## config.mk

```make
export PLATFORM = ihp-sg13g2
export DESIGN_NAME = axis_fifo_scheduler_flat
export DESIGN_NICKNAME = d
export VERILOG_FILES = /design/src/rtl/axis_fifo_scheduler_pkg.sv /design/src/rtl/axis_fifo_scheduler_if.sv /design/src/rtl/axis_fifo_scheduler_rr_arbiter.sv /design/src/rtl/axis_fifo_scheduler.sv /design/src/flat_wrapper.sv
export SDC_FILE = /design/constraint.sdc
export NUM_CORES = 1
export LEC_CHECK = 0
export ABC_AREA = 1
export ABC_CLOCK_PERIOD_IN_PS = 7400
export BUFFER_PORTS_ARGS = -buffer_cell sg13g2_buf_2
export CELL_PAD_IN_SITES_DETAIL_PLACEMENT = 0
export CELL_PAD_IN_SITES_GLOBAL_PLACEMENT = 1
export CORE_MARGIN = 25
export CORE_UTILIZATION = 40
export DETAILED_ROUTE_END_ITERATION = 6
export PLACE_DENSITY = 0.87
export SETUP_SLACK_MARGIN = 0.02
export SYNTH_ARGS = -nofsm -noshare
export SYNTH_HDL_FRONTEND = slang
export SYNTH_HIERARCHICAL = 1
export SYNTH_SLANG_ARGS = --single-unit
```

## constraint.sdc

```tcl
create_clock -name clk -period 7.4 [get_ports clk]
set_clock_uncertainty 0.2 [all_clocks]
set_input_delay 0.74 -clock clk [delete_from_list [all_inputs] [get_ports clk]]
set_output_delay 0.74 -clock clk [all_outputs]
set_load 0.02 [all_outputs]
```

## src/rtl/axis_fifo_scheduler_pkg.sv

```systemverilog
// Shared types and constants for the AXI-Stream FIFO scheduler.
package axis_sched_pkg;

    // Scheduler states: wait for a request, move one packet, one dead cycle.
    typedef enum logic [1:0] {
        ST_IDLE = 2'd0,
        ST_XFER = 2'd1,
        ST_GAP  = 2'd2
    } sched_state_e;

    // bus_sel code meaning "no FIFO connected".
    localparam logic [7:0] SEL_NONE         = 8'd0;
    // Default offset added to the FIFO index to form the bus_sel code.
    localparam logic [7:0] SEL_BASE_DEFAULT = 8'd128;
    // Width of the saturating per-packet beat counter.
    localparam int         BEAT_CNT_W       = 16;
    // Width of a FIFO index (enough for up to 16 FIFOs).
    localparam int         GRANT_W          = 4;

endpackage

```

## src/rtl/axis_fifo_scheduler_if.sv

```systemverilog
// Muxed stream handshake as seen downstream, plus the select code back to the mux.
//
// Handshake: a beat transfers on a rising clk edge where axis_in_tvalid and
// axis_in_tready are both high; axis_in_tlast qualifies that beat as the last
// one of the packet. bus_sel is driven by the scheduler only.
interface axis_fifo_scheduler_if;
    logic       axis_in_tvalid;
    logic       axis_in_tready;
    logic       axis_in_tlast;
    logic [7:0] bus_sel;

    // Stream side: owns the handshake, observes the select code.
    modport master (
        output axis_in_tvalid,
        output axis_in_tready,
        output axis_in_tlast,
        input  bus_sel
    );

    // Scheduler side: observes the handshake, drives the select code.
    modport slave (
        input  axis_in_tvalid,
        input  axis_in_tready,
        input  axis_in_tlast,
        output bus_sel
    );
endinterface

```

## src/rtl/axis_fifo_scheduler_rr_arbiter.sv

```systemverilog
// Combinational round-robin arbiter: first requester searching upward from
// last_grant+1, wrapping modulo NUM_FIFO.
module rr_arbiter
    import axis_sched_pkg::*;
#(
    parameter int NUM_FIFO = 12
) (
    input  logic [NUM_FIFO-1:0] req_i,
    input  logic [GRANT_W-1:0]  last_grant_i,
    output logic [GRANT_W-1:0]  grant_o,
    output logic                found_o
);

    // Widen the request vector so a GRANT_W-bit index always fits.
    logic [(1<<GRANT_W)-1:0] req_ext;
    assign req_ext = (1 << GRANT_W)'(req_i);

    // Scan NUM_FIFO positions starting just after the previous winner.
    always_comb begin
        logic [GRANT_W-1:0] idx;
        grant_o = '0;
        found_o = 1'b0;
        idx     = '0;
        for (int i = 1; i <= NUM_FIFO; i++) begin
            idx = GRANT_W'((int'(last_grant_i) + i) % NUM_FIFO);
            if (!found_o && req_ext[idx]) begin
                grant_o = idx;
                found_o = 1'b1;
            end
        end
    end

endmodule

```

## src/rtl/axis_fifo_scheduler.sv

```systemverilog
// Packet scheduler: grants one upstream FIFO at a time onto a shared
// AXI-Stream path, round-robin, with a per-packet stall timeout.
module axis_fifo_scheduler
    import axis_sched_pkg::*;
#(
    parameter int         NUM_FIFO       = 12,
    parameter logic [7:0] SEL_BASE       = SEL_BASE_DEFAULT,
    parameter int         TIMEOUT_CYCLES = 1024
) (
    input  logic                  clk,
    input  logic                  rst,
    input  logic                  enable,
    input  logic [NUM_FIFO-1:0]   fifo_req,
    axis_fifo_scheduler_if.slave  axis,
    output logic [GRANT_W-1:0]    cur_grant,
    output logic                  busy,
    output logic                  pkt_done,
    output logic                  timeout_err,
    output logic [BEAT_CNT_W-1:0] beat_cnt,
    output logic [1:0]            dbg_state
);

    localparam logic [1:0] S_IDLE = ST_IDLE;
    localparam logic [1:0] S_XFER = ST_XFER;
    localparam logic [1:0] S_GAP  = ST_GAP;

    localparam int STALL_W = (TIMEOUT_CYCLES > 1) ? $clog2(TIMEOUT_CYCLES) : 1;
    localparam logic [STALL_W-1:0] STALL_LIMIT = STALL_W'(TIMEOUT_CYCLES - 1);

    logic [1:0]            state_q,       state_d;
    logic [7:0]            bus_sel_q,     bus_sel_d;
    logic [GRANT_W-1:0]    cur_grant_q,   cur_grant_d;
    logic [GRANT_W-1:0]    last_grant_q,  last_grant_d;
    logic [BEAT_CNT_W-1:0] beat_cnt_q,    beat_cnt_d;
    logic [STALL_W-1:0]    stall_q,       stall_d;
    logic                  pkt_done_q,    pkt_done_d;
    logic                  timeout_q,     timeout_d;

    logic [GRANT_W-1:0]    arb_grant;
    logic                  arb_found;
    logic                  beat;

    rr_arbiter #(.NUM_FIFO(NUM_FIFO)) u_arb (
        .req_i        (fifo_req),
        .last_grant_i (last_grant_q),
        .grant_o      (arb_grant),
        .found_o      (arb_found)
    );

    assign beat = (state_q == S_XFER) && axis.axis_in_tvalid && axis.axis_in_tready;

    // Next-state logic: grant in IDLE, count beats and stalls in XFER, one GAP cycle.
    always_comb begin
        state_d      = state_q;
        bus_sel_d    = bus_sel_q;
        cur_grant_d  = cur_grant_q;
        last_grant_d = last_grant_q;
        beat_cnt_d   = beat_cnt_q;
        stall_d      = stall_q;
        pkt_done_d   = 1'b0;
        timeout_d    = 1'b0;
        case (state_q)
            S_IDLE: begin
                bus_sel_d = SEL_NONE;
                if (enable && arb_found) begin
                    state_d     = S_XFER;
                    cur_grant_d = arb_grant;
                    beat_cnt_d  = '0;
                    stall_d     = '0;
                    bus_sel_d   = SEL_BASE + 8'(arb_grant);
                end
            end
            S_XFER: begin
                // A beat always wins over a timeout landing in the same cycle.
                if (beat) begin
                    stall_d = '0;
                    if (beat_cnt_q != '1) begin
                        beat_cnt_d = beat_cnt_q + 1'b1;
                    end
                    if (axis.axis_in_tlast) begin
                        pkt_done_d   = 1'b1;
                        last_grant_d = cur_grant_q;
                        state_d      = S_GAP;
                        bus_sel_d    = SEL_NONE;
                    end
                end else if (stall_q == STALL_LIMIT) begin
                    timeout_d    = 1'b1;
                    last_grant_d = cur_grant_q;
                    state_d      = S_GAP;
                    bus_sel_d    = SEL_NONE;
                end else begin
                    stall_d = stall_q + 1'b1;
                end
            end
            S_GAP: begin
                state_d   = S_IDLE;
                bus_sel_d = SEL_NONE;
            end
            default: begin
                state_d   = S_IDLE;
                bus_sel_d = SEL_NONE;
            end
        endcase
    end

    // State registers; reset abandons any packet in flight without a done pulse.
    always_ff @(posedge clk) begin
        if (rst) begin
            state_q      <= S_IDLE;
            bus_sel_q    <= SEL_NONE;
            cur_grant_q  <= '0;
            last_grant_q <= GRANT_W'(NUM_FIFO - 1);
            beat_cnt_q   <= '0;
            stall_q      <= '0;
            pkt_done_q   <= 1'b0;
            timeout_q    <= 1'b0;
        end else begin
            state_q      <= state_d;
            bus_sel_q    <= bus_sel_d;
            cur_grant_q  <= cur_grant_d;
            last_grant_q <= last_grant_d;
            beat_cnt_q   <= beat_cnt_d;
            stall_q      <= stall_d;
            pkt_done_q   <= pkt_done_d;
            timeout_q    <= timeout_d;
        end
    end

    assign axis.bus_sel = bus_sel_q;
    assign cur_grant    = cur_grant_q;
    assign busy         = (state_q == S_XFER);
    assign pkt_done     = pkt_done_q;
    assign timeout_err  = timeout_q;
    assign beat_cnt     = beat_cnt_q;
    assign dbg_state    = state_q;

endmodule

```

## src/flat_wrapper.sv

```systemverilog
// flat-port wrapper written by rule: the top's interface ports become plain ports
module axis_fifo_scheduler_flat import axis_sched_pkg::*;
#(
    parameter int         NUM_FIFO       = 12,
    parameter logic [7:0] SEL_BASE       = SEL_BASE_DEFAULT,
    parameter int         TIMEOUT_CYCLES = 1024
)
  (clk, rst, enable, fifo_req, cur_grant, busy, pkt_done, timeout_err, beat_cnt, dbg_state, axis_axis_in_tvalid, axis_axis_in_tready, axis_axis_in_tlast, axis_bus_sel);
  axis_fifo_scheduler_if axis_i ();
  input  logic clk;
  input  logic rst;
  input  logic enable;
  input  logic [NUM_FIFO-1:0] fifo_req;
  output logic [GRANT_W-1:0] cur_grant;
  output logic busy;
  output logic pkt_done;
  output logic timeout_err;
  output logic [BEAT_CNT_W-1:0] beat_cnt;
  output logic [1:0] dbg_state;
  input wire logic [$bits(axis_i.axis_in_tvalid)-1:0] axis_axis_in_tvalid;
  input wire logic [$bits(axis_i.axis_in_tready)-1:0] axis_axis_in_tready;
  input wire logic [$bits(axis_i.axis_in_tlast)-1:0] axis_axis_in_tlast;
  output wire logic [$bits(axis_i.bus_sel)-1:0] axis_bus_sel;
  assign axis_i.axis_in_tvalid = axis_axis_in_tvalid;
  assign axis_i.axis_in_tready = axis_axis_in_tready;
  assign axis_i.axis_in_tlast = axis_axis_in_tlast;
  assign axis_bus_sel = axis_i.bus_sel;
  axis_fifo_scheduler #(.NUM_FIFO(NUM_FIFO), .SEL_BASE(SEL_BASE), .TIMEOUT_CYCLES(TIMEOUT_CYCLES)) u_core (.clk(clk), .rst(rst), .enable(enable), .fifo_req(fifo_req), .axis(axis_i), .cur_grant(cur_grant), .busy(busy), .pkt_done(pkt_done), .timeout_err(timeout_err), .beat_cnt(beat_cnt), .dbg_state(dbg_state));
endmodule
```

==> metrics.md, run 1 <==
| Metric | Value |
|---|---|
| Status | `completed` |
| Syn Std Cell Area | `6220 µm²` |
| H-tree levels | `3` |
| Register share of total power | `0.642` |
| IO Pins | `51` |
| Share of layout cells above drive strength 1 | `0.154` |
| Max-slew violations | `0` |
| Tap cells | `0` |
| Yosys top cell area share | `0.339` |
| DR iter-0 viols | `209` |
| Cell family with most CP delay | `simple AND/OR/NAND/NOR gates` |
| Commonest cells post-synth | `138 x nand2_1, 63 x inv_1, 58 x a21oi_1` |
| Setup Fix Bufs, Post-CTS | `0` |
| Worst R2R Start | `u_core/last_grant_q[2]` |
| Main synth FF type | `dfrbpq_1` |
| Sw power | `0.110 mW` |
| CP max stage delay | `0.27 ns` |
| Flop2flop setup slack | `4.11 ns` |
| Clock network power share | `0.202` |
| Fmax | `between 300 and 400 MHz` |
| Crit path DAT | `3.20 ns` |
| Most common cell in the netlist | `nand2_1` |
| Power per Cell Area | `71.3 nW/µm²` |
| Hold bufs inserted after CTS | `0` |
| DR vias | `between 3000 and 4000` |
| Hold Path Origin | `u_core/stall_q[7]` |
| Vias in the first global route | `3495` |
| Number of max-cap violations | `0` |
| Worst setup SP type | `register` |
| Final WS setup | `between 4 and 5 ns` |
| Top post-synthesis cells by area | `dfrbpq_1 34%, nand2_1 16%, a21oi_1 8.5%, nand3_1 6.3%, inv_1 5.5%` |
| Tot GR Track Use | `0.0571` |
| Die Area | `30500 µm²` |
| Final setup violation count | `0` |
| Worst Max-Slew Pin Slew | `0.343 ns` |
| Dpl ws | `4.10 ns` |
| Req. time, crit path | `~7.3 ns` |
| Clock Tree Root | `buf_4` |
| Starting density of the core | `0.415` |
| Rel. slew slack | `0.863` |
| RePlAce Congestion | `0.502` |
| Nets | `651` |
| Hold Vio Cnt, Final | `0` |
| Synth Instances | `526` |
| First-pass GRT wire length | `20900 µm` |
| Worst-path fanout max | `8` |
| TritonRoute pass-1 iters | `5` |
| Final Instance Area | `7010 µm²` |
| Fin Setup TNS | `0 ns` |
| Num CTS Buffers | `9` |
| Combinational share of power | `0.156` |
| Clk sinks | `43` |
| DRC | `0` |
| Sequential share of the synthesized area | `0.339` |
| Critical path class | `register to register` |
| Die H | `175 µm` |
| DP Cell Count | `622` |
| Total power draw | `0.499 mW` |
| Count of input and output buffers | `47` |
| Global route overflow | `0` |
| Number of core rows | `32` |
| HP Class | `register to register` |
| Fin crit share | `0.445` |
| Area growth, synth to finish | `12.6%` |
| Post-route insts no fill | `636` |
| Slowest CP cell | `dfrbpq_1` |
| Synth area leader | `dfrbpq_1` |
| Crit path top cell by count | `buf_1` |
| Worst setup EP type | `register` |
| Vias per inst | `between 5 and 6` |
| Drt wl/cell | `20.3 µm` |
| CTS max path bufs | `2` |
| IR drop worst, VDD | `1.42 mV` |
| Final wirelength | `~13000 µm` |
| Final min period | `around 3.3 ns` |
| CTS clock-pin slew for the worst setup and hold paths | `0.05 ns` |
| Placed Area | `6850 µm²` |
| Crit path cell chain | `buf_1 -> nor2_2 -> buf_1 -> nand2_1 -> nand2_1 -> nand3_1 -> nand3_1 -> nor2_2 -> nand4_1 -> nor3_2 -> nand3_1 -> nor3_1 -> nand2b_1 -> nand2_1 -> nor2b_1 -> inv_1 -> nand2_2 -> buf_1 -> inv_1 -> a21oi_2 -> buf_1 -> o21ai_1 -> nor2b_1` |
| Cell Int Power | `0.389 mW` |
| Mean Syn Cell Area | `11.8 µm²` |
| Critical Path Source | `u_core/last_grant_q[2]` |
| Post-synthesis register bit count | `43` |
| RSZ-0062 raised after global routing | `no` |
| TritonCTS clock tree | `built` |
| Die Wd | `175 µm` |
| Leak pwr | `513 nW` |
| Final ANT Viol Nets | `0` |
| Yosys warning count | `5` |
| HPWL after DPL | `10700 µm` |
| Sw frac | `0.220` |
| Synth unique cells | `32` |
| Buf+Inv Stages, Crit Path | `6` |
| Antenna cells | `0` |
| Clock Latency Late Sink | `about 0.22 ns` |
| Largest net degree at the start of global routing | `9` |
| Core outline area | `15000 µm²` |
| Initial antenna violation count | `0` |
| Post-CTS sizing | `0` |
| Max-fanout violation count | `0` |
[final timing paths]
kind / to / cells past startpoint
setup / recovery: u_core/beat_cnt[0] / 23
hold / removal: u_core/stall_q[7] / 2
setup reg to reg: u_core/beat_cnt[0] / 23
hold reg to reg: u_core/stall_q[7] / 2
[flip-flops by register name, summed over array words and instances, names as in the netlist]
name,cells
u_core/beat_cnt,16
u_core/stall_q,10
u_core/axis.bus_sel,5
u_core/cur_grant,4
u_core/last_grant_q,4
u_core/dbg_state,2
u_core/pkt_done,1
u_core/timeout_err,1
[power groups by stage]
stage / Clock, mW / Sequential, mW / Combinational, mW
CTS: 0.105 / 0.321 / 0.0769
finish: 0.101 / 0.321 / 0.0779
global route: 0.113 / 0.321 / 0.0880
detailed placement: 0 / 0.325 / 0.0767
global placement: 0 / 0.325 / 0.0764
floorplan: 0 / 0.326 / 0.0553
[cell families (layout without fill, tap and decap cells)]
| logic type | after synthesis | count (layout) | share of synthesized area |
|---|---|---|---|
| DFF | 43 | 43 | 0.339 |
| and+or+nand+nor | 313 | 313 | 0.423 |
| xor gates and xnor gates | 2 | 2 | 0.00467 |
| other | 2 | 46 | 0.00233 |
| buffers and inverters | 85 | 151 | 0.109 |
| AOI/OAI and AO/OA | 81 | 81 | 0.122 |
[metal layers]
layer | vias to the layer above | global-route usage | wire length (µm)
Metal1 | 1892 | - | -
Metal2 | 1538 | 0.146 | 6790
Metal3 | 98 | 0.0884 | 5480
Metal4 | 0 | 0.000145 | 656
Metal5 | - | 0 | 0
[final cells by class]
cell class	instances	area, µm²
fillers	958	7970
multi-input cells	396	3420
flip-flops and latches	43	2110
repair buffers	67	572
inverters	70	415
tie cells	46	334
clock buffers	9	131
clock inverters	5	27.2
[metrics by stage]
| step | utilization | hold slack [ns] |
|---|---|---|
| 5_1_grt | 0.468 | 0.109 |
| 4_1_cts | 0.468 | 0.0905 |
| 3_3_place_gp | 0.457 | 0.0727 |
| 2_1_floorplan | - | 0.0623 |
| 6_report | 0.468 | 0.0867 |
| 3_5_place_dp | 0.457 | 0.0774 |
[cells in the final DEF, fill, tap and decap left out]
cell type  Yosys  layout
inv_1         63      68
a21oi_1       58      58
nand3b_1       1       1
buf_1          6      20
tielo          1       3
nor2_2         6       6
buf_2          0      47
nand2_2       19      19
nor4_1         2       2
nor2b_1       12      12
nor2b_2        2       2
tiehi          1      43
inv_4          3       3
dfrbpq_1      43      43
nor3_1        17      17
xnor2_1        2       2
nand2_1      138     138
and2_1         5       5
a221oi_1       2       2
a22oi_1        3       3
a21oi_2        2       2
nand3_1       43      43
nor2_1        42      42
nand4_1        8       8
inv_8          1       1
buf_4          2       9
nor3_2         6       6
o21ai_1       16      16
nand2b_1      12      12
inv_2          3       3
[worst reg2reg max path, stage by stage, from the launching register on]
cell	delay, ns
dfrbpq_1	0.27
buf_1	0.22
nor2_2	0.10
buf_1	0.15
nand2_1	0.06
nand2_1	0.16
nand3_1	0.12
nand3_1	0.12
nor2_2	0.10
nand4_1	0.18
nor3_2	0.18
nand3_1	0.10
nor3_1	0.17
nand2b_1	0.10
nand2_1	0.07
nor2b_1	0.08
inv_1	0.11
nand2_2	0.09
buf_1	0.15
inv_1	0.08
a21oi_2	0.04
buf_1	0.16
o21ai_1	0.06
nor2b_1	0.10
(Power assumes the default switching activity.)
==> inputs of run 2 (changes only) <==
- ABC_CLOCK_PERIOD_IN_PS: 7400 -> 3150
- clock period: 7.4 -> 3.15 ns (I/O delays scaled with it)
==> metrics.md, run 2 (synthesis gave the netlist of run 1 again) <==
| Metric | Value |
|---|---|
| Largest net degree at the start of global routing | `9 (unchanged)` |
| Final min period | `2.82 ns (-0.470 ns)` |
| First-pass GRT wire length | `21300 µm (+1.7%)` |
| CP max stage delay | `0.24 ns (-0.03 ns)` |
| Leak pwr | `513 nW (about the same)` |
| Clock Latency Late Sink | `0.23 ns (about the same)` |
| Req. time, crit path | `3.06 ns (-4.25 ns)` |
| Number of core rows | `32 (unchanged)` |
| Register share of total power | `0.639 (-0.003)` |
| Core outline area | `15000 µm² (unchanged)` |
| Fin crit share | `0.896 (+0.451)` |
| Die H | `175 µm (unchanged)` |
| TritonCTS clock tree | `built` |
| IR drop worst, VDD | `2.95 mV (+110%)` |
| Initial antenna violation count | `0 (unchanged)` |
| Num CTS Buffers | `9 (unchanged)` |
| Nets | `656 (+0.77%)` |
| Power per Cell Area | `167 nW/µm² (+130%)` |
| CTS clock-pin slew for the worst setup and hold paths | `0.05 ns (about the same)` |
| Rel. slew slack | `0.850 (-0.0135)` |
| Final setup violation count | `0 (unchanged)` |
| Critical path class | `register to register` |
| TritonRoute pass-1 iters | `4 (-1)` |
| Drt wl/cell | `20.7 µm (+1.9%)` |
| Final wirelength | `13300 µm (+2.7%)` |
| DRC | `0 (unchanged)` |
| Clock network power share | `0.204 (+0.002)` |
| Max-fanout violation count | `0 (unchanged)` |
| Tot GR Track Use | `0.0589 (+0.00182)` |
| Combinational share of power | `0.157 (about the same)` |
| Fin Setup TNS | `0 ns (unchanged)` |
| Slowest CP cell | `dfrbpq_2` |
| Number of max-cap violations | `0 (unchanged)` |
| IO Pins | `51 (unchanged)` |
| Reg2Reg Depth | `23 (unchanged)` |
| Tap cells | `0 (unchanged)` |
| Share of layout cells above drive strength 1 | `0.165 (+0.0113)` |
| Clock Tree Root | `buf_4` |
| Max-slew violations | `0 (unchanged)` |
| H-tree levels | `3 (unchanged)` |
| Placed Area | `6860 µm² (+0.21%)` |
| Worst setup EP type | `register` |
| Die Area | `30500 µm² (unchanged)` |
| Worst Max-Slew Pin Slew | `0.376 ns (+0.0338 ns)` |
| Area growth, synth to finish | `13.6%` |
| Number of fill cells in the layout | `948 (-1.0%)` |
| DR vias | `3576 (+1.4%)` |
| Count of input and output buffers | `47 (unchanged)` |
| HP Class | `input port to register` |
| Antenna cells | `0 (unchanged)` |
| Most frequent cells in the layout | `138 x nand2_1, 67 x inv_1, 58 x a21oi_1, 49 x buf_2` |
| WHS Path Cells | `2 (unchanged)` |
| Most common cell after layout, fill and taps aside | `nand2_1` |
| DR iter-0 viols | `169 (-19%)` |
| Crit path DAT | `2.73 ns (-0.47 ns)` |
| Crit path cell chain | `buf_2 -> buf_1 -> nand2_1 -> nand3_1 -> nand2_1 -> nand2_1 -> nor2_1 -> nor2_2 -> nor2_2 -> nand4_1 -> nor3_2 -> nand3_1 -> nor3_2 -> nand2b_1 -> nand2_1 -> nor2b_1 -> inv_2 -> nand2_2 -> inv_1 -> a21oi_2 -> buf_1 -> o21ai_1 -> nor2b_1` |
| Hold Vio Cnt, Final | `0 (unchanged)` |
| Final Instance Area | `7070 µm² (+0.91%)` |
| Clk sinks | `43 (unchanged)` |
| RePlAce Congestion | `0.506 (+0.84%)` |
| Global route overflow | `0 (unchanged)` |
| HPWL after DPL | `11000 µm (+2.2%)` |
| Vias in the first global route | `3444 (-1.5%)` |
| Crit path top cell by count | `nand2_1` |
| Sw frac | `0.223 (+0.00305)` |
| CTS max path bufs | `2 (unchanged)` |
| Vias per inst | `5.58 (+0.57%)` |
| Worst setup SP type | `register` |
| Sw power | `0.262 mW (+140%)` |
| Die Wd | `175 µm (unchanged)` |
| RSZ-0062 raised after global routing | `no` |
| Largest register FFs | `16 (unchanged)` |
| Status | `completed` |
| Starting density of the core | `0.415 (unchanged)` |
| Cell Int Power | `0.916 mW (+140%)` |
| Fmax | `354 MHz (+17%)` |
| Worst-path fanout max | `7 (-1)` |
| Final ANT Viol Nets | `0 (unchanged)` |
==> run 2: through the flow <==
stage                     setup WS (ns)  hold slack (ns)  cells   util  total power [mW]
after detailed placement          0.183           0.0788    624  0.458             0.945
final                             0.328           0.0637    641  0.472              1.18
after global placement            0.304           0.0719    624  0.458             0.942
after floorplan                   0.686           0.0623    570      -             0.896
after CTS                         0.150           0.0592    638  0.469              1.18
after global routing             0.0669           0.0538    641  0.472              1.24
==> run 2: layer usage <==
layer,part of all wire,routed length [µm],GRT usage,vias to the layer above
Metal2,0.55,7270,0.157,1584
Metal4,0.041,546,0,0
Metal5,0,0,0,-
Metal1,-,-,-,1900
Metal3,0.41,5470,0.0866,92
==> run 2: final cells by class <==
class                           instances  area [µm²]  area share
Multi-Input combinational cell        396        3430       0.486
Sequential cell                        43        2110       0.298
Timing Repair Buffer                   72         619      0.0875
Inverter                               70         417      0.0590
Tie cell                               46         334      0.0472
Clock buffer                            9         131      0.0185
Clock inverter                          5        27.2     0.00385
==> run 2: critical path, delay by kind of cell (launching register included) <==
| family | cells | cell delay [ns] |
|---|---|---|
| buffers and inverters | 5 | 0.56 |
| DFF | 1 | 0.24 |
| and+or+nand+nor | 16 | 1.59 |
| AOI/OAI and AO/OA | 2 | 0.11 |
==> run 2: worst paths after layout <==
| check | from | to | slack (ns) |
|---|---|---|---|
| min reg2reg | u_core/stall_q[4] | u_core/stall_q[4] | 0.09 |
| min | rst | u_core/beat_cnt[9] | 0.06 |
| max | u_core/last_grant_q[0] | u_core/beat_cnt[0] | 0.33 |
| max reg2reg | u_core/last_grant_q[0] | u_core/beat_cnt[0] | 0.33 |
==> run 2: power by group through the flow <==
stage | sequential (mW) | combinational [mW] | clock, mW
2_1_floorplan | 0.766 | 0.130 | 0
5_1_grt | 0.754 | 0.210 | 0.272
6_report | 0.754 | 0.185 | 0.240
4_1_cts | 0.753 | 0.182 | 0.248
3_5_place_dp | 0.763 | 0.181 | 0
3_3_place_gp | 0.763 | 0.179 | 0
==> run 2: what timing repair did <==
action                                  CTS  global route
hold buffers                              0             0
endpoints found under the setup margin    0            16
setup buffers                             0             3
gates resized for setup                   0             9
==> inputs of run 3 (changes only) <==
- BUFFER_PORTS_ARGS: -buffer_cell sg13g2_buf_2 -> default
- DONT_BUFFER_PORTS: default -> 1
- PLACE_DENSITY: 0.87 -> 0.82
==> metrics.md, run 3 (synthesis gave the netlist of run 1 again) <==
| Metric | Value |
|---|---|
| Status | `completed` |
| Num CTS Buffers | `9 (unchanged)` |
| Leak pwr | `534 nW (+4.1%)` |
| Clock Latency Late Sink | `0.23 ns (about the same)` |
| Final min period | `2.77 ns (-0.0503 ns)` |
| Tap cells | `0 (unchanged)` |
| Final setup violation count | `0 (unchanged)` |
| TritonCTS clock tree | `built` |
| DP Cell Count | `571 (-8.5%)` |
| Die H | `175 µm (unchanged)` |
| RePlAce Congestion | `0.511 (+0.89%)` |
| Reg2Reg Depth | `21 (-8.7%)` |
| CTS max path bufs | `2 (unchanged)` |
| Rel. slew slack | `0.834 (-0.0163)` |
| Clk sinks | `43 (unchanged)` |
| Fmax | `361 MHz (+1.8%)` |
| CTS clock-pin slew for the worst setup and hold paths | `0.04 ns (about the same)` |
| Levels on crit path | `21 (-8.7%)` |
| Worst-path fanout max | `7 (unchanged)` |
| Critical path class | `register to register` |
| Initial antenna violation count | `0 (unchanged)` |
| Drt wl/cell | `21.7 µm (+4.9%)` |
| Final ANT Viol Nets | `0 (unchanged)` |
| Vias per inst | `5.55 (-0.55%)` |
| Largest net degree at the start of global routing | `34 (+25)` |
| Power per Cell Area | `174 nW/µm² (+4.3%)` |
| Area growth, synth to finish | `7.44%` |
| Dpl ws | `0.257 ns (+0.0744 ns)` |
| WHS Path Cells | `3 (+1)` |
| Count of input and output buffers | `0 (-100%)` |
| DR vias | `3301 (-7.7%)` |
| Number of core rows | `32 (unchanged)` |
| Buf+Inv Stages, Crit Path | `5 (unchanged)` |
| Cell family with most CP delay | `simple AND/OR/NAND/NOR gates` |
| TritonRoute pass-1 iters | `4 (unchanged)` |
| Slowest CP cell | `dfrbpq_1` |
| HPWL after DPL | `10300 µm (-5.9%)` |
| Crit path top cell by count | `nand2_1` |
| Global route overflow | `0 (unchanged)` |
| Hold Vio Cnt, Final | `0 (unchanged)` |
| IO Pins | `51 (unchanged)` |
| Max-slew violations | `0 (unchanged)` |
| Share of layout cells above drive strength 1 | `0.0941 (-0.0712)` |
| Worst Max-Slew Pin Slew | `0.417 ns (+0.0408 ns)` |
| Fin Setup TNS | `0 ns (unchanged)` |
| Final wirelength | `12900 µm (-2.7%)` |
| Final core utilization | `0.446 (-0.0258)` |
| IR drop worst, VDD | `2.81 mV (-4.8%)` |
| Total power draw | `1.16 mW (-1.4%)` |
| Final WS setup | `0.378 ns (+0.0503 ns)` |
| Starting density of the core | `0.415 (unchanged)` |
| Vias in the first global route | `3265 (-5.2%)` |
| Placed Area | `6390 µm² (-6.8%)` |
| Die Wd | `175 µm (unchanged)` |
| Post-route insts no fill | `595 (-7.2%)` |
| Hold_ws | `0.0590 ns (-0.00463 ns)` |
| CP max stage delay | `0.27 ns (+0.03 ns)` |
| Nets | `610 (-7.0%)` |
| Most common cell after layout, fill and taps aside | `nand2_1` |
| Die Area | `30500 µm² (unchanged)` |
| Number of max-cap violations | `0 (unchanged)` |
| Clock Tree Root | `buf_4` |
| Largest register FFs | `16 (unchanged)` |
| Setup Fix Bufs, Post-CTS | `0 (unchanged)` |
| DR iter-0 viols | `191 (+13%)` |
| Most frequent cells in the layout | `138 x nand2_1, 68 x inv_1, 58 x a21oi_1, 43 x nand3_1, 43 x tiehi` |
| H-tree levels | `3 (unchanged)` |
| Final Instance Area | `6680 µm² (-5.5%)` |
| Antenna cells | `0 (unchanged)` |
| Req. time, crit path | `3.07 ns (about the same)` |
| Max-fanout violation count | `0 (unchanged)` |
| Worst setup EP type | `register` |
| DRC | `0 (unchanged)` |
| First-pass GRT wire length | `20500 µm (-3.9%)` |
| Crit path DAT | `2.69 ns (-0.04 ns)` |
| Tot GR Track Use | `0.0574 (-0.00150)` |
| HP Class | `input port to register` |
| RSZ-0062 raised after global routing | `no` |
| Core outline area | `15000 µm² (unchanged)` |
| Fin crit share | `0.880 (-0.0160)` |
| Crit path cell chain | `inv_2 -> nor2_2 -> buf_1 -> nor2_1 -> nand2_1 -> nand2_1 -> a21oi_1 -> nand4_1 -> nor3_2 -> nand3_1 -> nor3_2 -> nand2b_1 -> nand2_1 -> nor2b_1 -> inv_1 -> nand2_2 -> inv_1 -> a21oi_2 -> buf_1 -> a21oi_1 -> nor2_1` |
| Worst setup SP type | `register` |
## run 3: changes by cell type in the layout (fill, tap and decap cells not counted), sizes merged
cell,change
buf,-51
dlygate4sd3,+5
## run 3: worst paths after layout
| kind | from | to | slack (ns) |
|---|---|---|---|
| setup / recovery | u_core/last_grant_q[3] | u_core/beat_cnt[10] | 0.38 |
| hold / removal | rst | u_core/beat_cnt[10] | 0.06 |
| setup reg to reg | u_core/last_grant_q[3] | u_core/beat_cnt[10] | 0.38 |
| hold reg to reg | u_core/stall_q[8] | u_core/stall_q[8] | 0.09 |
## run 3: timing repair
item                                   CTS  global route
endpoints found under the hold margin   33             1
hold buffers                             4             1
setup endpoints to repair                0             9
resized for setup                        0             5
## run 3: area by class of cell
cell class	count	area (µm²)
Sequential cell	43	2110
Timing Repair Buffer	26	240
Clock inverter	5	27.2
Inverter	70	415
Fill cell	964	8300
Multi-Input combinational cell	396	3430
Tie cell	46	334
Clock buffer	9	131
## run 3: power by group
part / switching (mW) / internal (mW)
clock: 0.127 / 0.110
sequential: 0.0142 / 0.746
combinational: 0.112 / 0.0522
## run 3: worst reg2reg max path: cells and delay by family, from the launching register on
family                 cells  stage delay (ns)
AND/OR/NAND/NOR           13             1.36
buffers and inverters      5             0.56
AO/OA/AOI/OAI              3             0.27
flip-flops                 1             0.27
## run 3: routing by layer
metal | part of all wire | vias to the layer above | wire, µm | GRT usage
Metal1 | - | 1807 | - | -
Metal3 | 0.44 | 51 | 5670 | 0.0902
Metal2 | 0.54 | 1443 | 7010 | 0.145
Metal5 | 0 | - | 0 | 0
Metal4 | 0.020 | 0 | 258 | 0.000726
